$ cat src/rtl/stage_6combind.sv
// Clocked emulation of a six-stage two-phase bundled-data micropipeline.
// Each stage keeps a phase bit and a data word; tokens advance at most one stage per edge.
module stage_6combind #(
  parameter int STAGES = 6,
  parameter int WIDTH  = 3
) (
  input  logic             clk,
  input  logic             rst,
  input  logic             req_in,
  input  logic             ack_in,
  input  logic [WIDTH-1:0] data_in,
  output logic             req_out,
  output logic             ack_out,
  output logic [WIDTH-1:0] data_out
);

  logic [STAGES-1:0]            r_q;
  logic [STAGES-1:0]            r_d;
  logic [STAGES-1:0][WIDTH-1:0] d_q;
  logic [STAGES-1:0][WIDTH-1:0] d_d;

  logic [STAGES-1:0]            req_up_s;
  logic [STAGES-1:0]            ack_dn_s;
  logic [STAGES-1:0][WIDTH-1:0] data_up_s;
  logic [STAGES-1:0]            fire_s;

  // Neighbour wiring: stage 0 faces the upstream port, the last stage faces ack_in.
  always_comb begin
    req_up_s  = {r_q[STAGES-2:0], req_in};
    ack_dn_s  = {ack_in, r_q[STAGES-1:1]};
    data_up_s = {d_q[STAGES-2:0], data_in};
  end

  // A stage fires when a new request phase arrives and its own token has been acknowledged.
  always_comb begin
    fire_s = '0;
    for (int k = 0; k < STAGES; k++) begin
      fire_s[k] = (req_up_s[k] != r_q[k]) && (r_q[k] == ack_dn_s[k]);
    end
  end

  // Next state: firing stages capture upstream phase and data, all others hold.
  always_comb begin
    r_d = r_q;
    d_d = d_q;
    for (int k = 0; k < STAGES; k++) begin
      if (fire_s[k]) begin
        r_d[k] = req_up_s[k];
        d_d[k] = data_up_s[k];
      end else begin
        r_d[k] = r_q[k];
        d_d[k] = d_q[k];
      end
    end
  end

  // Stage registers; reset wins over any firing and drops in-flight tokens.
  always_ff @(posedge clk) begin
    if (!rst) begin
      r_q <= '0;
      d_q <= '0;
    end else begin
      r_q <= r_d;
      d_q <= d_d;
    end
  end

  assign ack_out  = r_q[0];
  assign req_out  = r_q[STAGES-1];
  assign data_out = d_q[STAGES-1];

endmodule

$ cat config.mk
export PLATFORM = asap7
export DESIGN_NAME = stage_6combind
export DESIGN_NICKNAME = d
export VERILOG_FILES = /design/src/rtl/stage_6combind.sv
export SDC_FILE = /design/constraint.sdc
export NUM_CORES = 1
export LEC_CHECK = 0
export BUFFER_PORTS_ARGS = -buffer_cell BUFx2_ASAP7_75t_R
export CORE_MARGIN = 3
export CORE_UTILIZATION = 47
export CORNER = WC
export DETAILED_ROUTE_END_ITERATION = 10
export GPL_TIMING_DRIVEN = 0
export PLACE_DENSITY = 0.67
export SYNTH_ARGS = -nofsm -noshare
export SYNTH_HDL_FRONTEND = slang
export SYNTH_SLANG_ARGS = --single-unit
$ cat constraint.sdc
# times in ps, capacitances in fF
create_clock -name clk -period 570 [get_ports clk]
set_input_delay 114 -clock clk [delete_from_list [all_inputs] [get_ports clk]]
set_output_delay 114 -clock clk [all_outputs]
set_load 2 [all_outputs]
# Word-level counts from Yosys, hierarchy flattened
# Cells that the tools add are included.
[classes]
n_reduce_logical = 6
eq_ne = 12
[op_table]
columns = ["op", "n"]
rows = [
  ["$eq A1 B1 Y1", 6],
  ["$logic_and A1 B1 Y1", 6],
  ["$ne A1 B1 Y1", 6],
]
[totals]
output_inout_bits = 5
ff_bits = 24

# Longest topological paths before layout
[depth]
depth_word = 2
depth_mapped = 5
mapped_depth_nobuf = 4

# Worst setup path before layout
# OpenSTA, ideal clock, no wires.
[synth_path]
kind = "input port to flip-flop"
startpoint = "in req_in"
endpoint = "reg d_q[0] (netlist bit)"
t_arrival_ps = 269.8
setup_ps = 29.9
stages = 5
slack_ps = 270.3
cell_sequence = "BUFx2 -> NOR3x1 -> AO32x1 -> AOI211x1 -> NOR2x1"
[synth_between]
elab_chain_cells = 2
[synth_lines]
columns = ["item", "line", "rtl"]
rows = [
  ["start: declaration", "9", "input logic req_in,"],
  ["$ne A1 B1 Y1", "38", "fire_s[k] = (req_up_s[k] != r_q[k]) && (r_q[k] == ack_dn_s[k]);"],
  ["$logic_and A1 B1 Y1", "38", ""],
  ["end signal: assignment", "61", "d_q <= '0;"],
  ["end signal: assignment", "64", "d_q <= d_d;"],
  ["end: declaration", "19", "logic [STAGES-1:0][WIDTH-1:0] d_q;"],
]
# Every way passes these cells.
# A chain may end at the register's enable or synchronous reset.

# Worst setup path after layout
[layout_path]
startpoint = "reg d_q (netlist bit data_out[0])"
endpoint = "out data_out[0]"
[layout_rtl]
columns = ["item", "line", "rtl"]
rows = [
  ["end: declaration", "14", "output logic [WIDTH-1:0] data_out"],
]
# No word-level cell between the ends.

==> impl_metrics.toml <==
[outcome]
status = "finished, final reports clean"

[clocking]
postCtsSetupBuffers = 0
clock_sinks = 24
clk_pin_slew_worst_paths_ps = 68
cts_hold_buf = 0
cts_max_level = 1
cts_resized = 0
root_buffer = "BUFx2"
cts.path.max_buffers = 2
clk_latency_ps = 75
numCtsBuffers = 3
cts_tree = "built"

[critical_path]
crit_fanout = 3
worst_r2r_startpoint = "r_q[3]"
path_delay_family = "flip-flops"
path_cells = "INVx1 > BUFx2 > BUFx2"
crit_top_cell = "BUFx2"
worstSetupPathType = "flip-flop to output port"
cp_slowest_cell = "DFFHQNx1"
critPathRequiredTime_ps = 456
cp.arrival_ps = 272
critPathBufInv = 3
setup.worst_path.start = "data_out[0]"
slowest_delay_ps = 109
crit_path_end_kind = "output port"
startpoint_type = "flip-flop"

[power]
leakage_nw = 316
peakVddDrop_v = 0.000934
p_per_area_nw_per_um2 = 3510
power_mw = 0.0835

[grt]
grt_pass1_vias = 1417
gr-total-overflow = 0
grt_usage = 0.0293
grt_max_degree = 14
grt_pass1_wl_um = 652

[logic_synthesis]
synthArstFlopShare = 0
synth_area_per_cell_um2 = 0.123
synth_cell_types = 29
synth_area_um2 = 21.3
synth-main-ff-cell = "DFFHQNx1"
ys_seq_elements = 24
ys_warn_count = 1
seq_area_frac_synth = 0.328
syn_inst = 174
synth_nets = 181

[layout]
nNetsFinal = 196
diodes = 0
fin_area_um2 = 23.8
layout_common_cells = "DFFHQNx1, BUFx2, OA21x2"
final_common_cell = "DFFHQNx1"
drive_gt1_frac = 0.383
finalCoreUtilization = 0.549
area_growth_pct = 11.5

[sta]
setup_viol = 0
fmax_mhz = 2590
worst_pin_slew_ps = 180
drv_slew = 0
layout_min_cycle_time_ps = 386
holdWs_ps = 52.8
hold_viol = 0
fin_crit_sh = 0.677
rsz0062_at_grt = "no"
final.setup_skew_ps = 7.63
tns_ps = 0
slew_headroom = 0.436

[die]
die_y_um = 12.7
die_w_um = 12.7
row_count = 24
core_um2 = 43.4
die-area_um2 = 162
ios = 12
initial_core_util = 0.492

[min_path]
holdCritPathClass = "primary input to flip-flop"
min_from = "data_in[2]"

[drt]
drtIter0Drc = 16
route.detailed.drc = 0
first_pass_iters = 4
ant_nets = 0
vias_per_cell = 6.64
wl_um = 390
vias = 1566
wl_per_cell_um = 1.65

[placement]
portBuffers = 10
gp_congestion = 0.485
hpwl_um = 291
place_area_um2 = 23.5

[flow_run]
cap_violations = 0
==> state kept, by name, summed over array words and instances (netlist names) <==
register / flops
d_q: 15
r_q: 6
data_out: 3
==> cell type report <==
class / count / area (um2)
tap: 48 / 1.40
multi-input combinational: 118 / 12.2
fill: 229 / 19.6
sequential: 24 / 7.00
buffer: 13 / 1.21
inverter: 19 / 0.977
clock buffer: 4 / 0.335
timing repair buffer: 10 / 0.729
==> final timing paths <==
path,to,slack [ps],cells past startpoint
max reg2reg,d_q[10],248,4
min reg2reg,data_out[2],93,3
max,data_out[0],184,3
min,d_q[2],53,3
==> power breakdown <==
group	leakage (nW)	switching, mW	internal, mW
Combinational	250	0.0123	0.00878
Clock	4.71	0.0125	0.00675
Sequential	61.9	0.00124	0.0416
==> kinds of logic after synthesis <==
kind of cell    share of synthesized area
buf+inv                             0.102
fa+ha+maj                          0.0307
simple gates                        0.246
flops                               0.328
compound gates                      0.293
==> cell usage after synthesis (all sizes together), types with 4 or more instances <==
cell,count,area (um2)
AO32,5,0.583
DFFHQN,24,7.00
BUF,13,1.21
OAI22,5,0.729
INV,19,0.977
AND3,14,1.24
NOR2,8,0.700
AO21,13,1.14
OA21,15,1.53
MAJ,5,0.656
AND2,10,0.875
NAND2,6,0.525
OR3,10,0.875
AOI21,10,1.17
OR2,4,0.350
==> worst min-delay path, delay by kind of cell <==
kind	cells	cell delay (ps)
buffers and inverters	1	24
AO/OA/AOI/OAI	2	23
==> per-layer routing <==
metal  vias up  wire, um  GRT usage
M1         630         -          -
M2         841       157     0.0678
M3          83       193     0.0551
M4          12        30     0.0104
M5           0         8    0.00815
M6           0         0          0
M7           -         0          0
==> per-stage QoR <==
stage / setup slack [ps] / std cells
2_1_floorplan: 270 / 174
3_3_place_gp: 229 / 232
3_5_place_dp: 226 / 232
4_1_cts: 183 / 236
5_1_grt: 172 / 236
6_report: 184 / 236
Note: power is estimated with default switching activity, not from simulation.
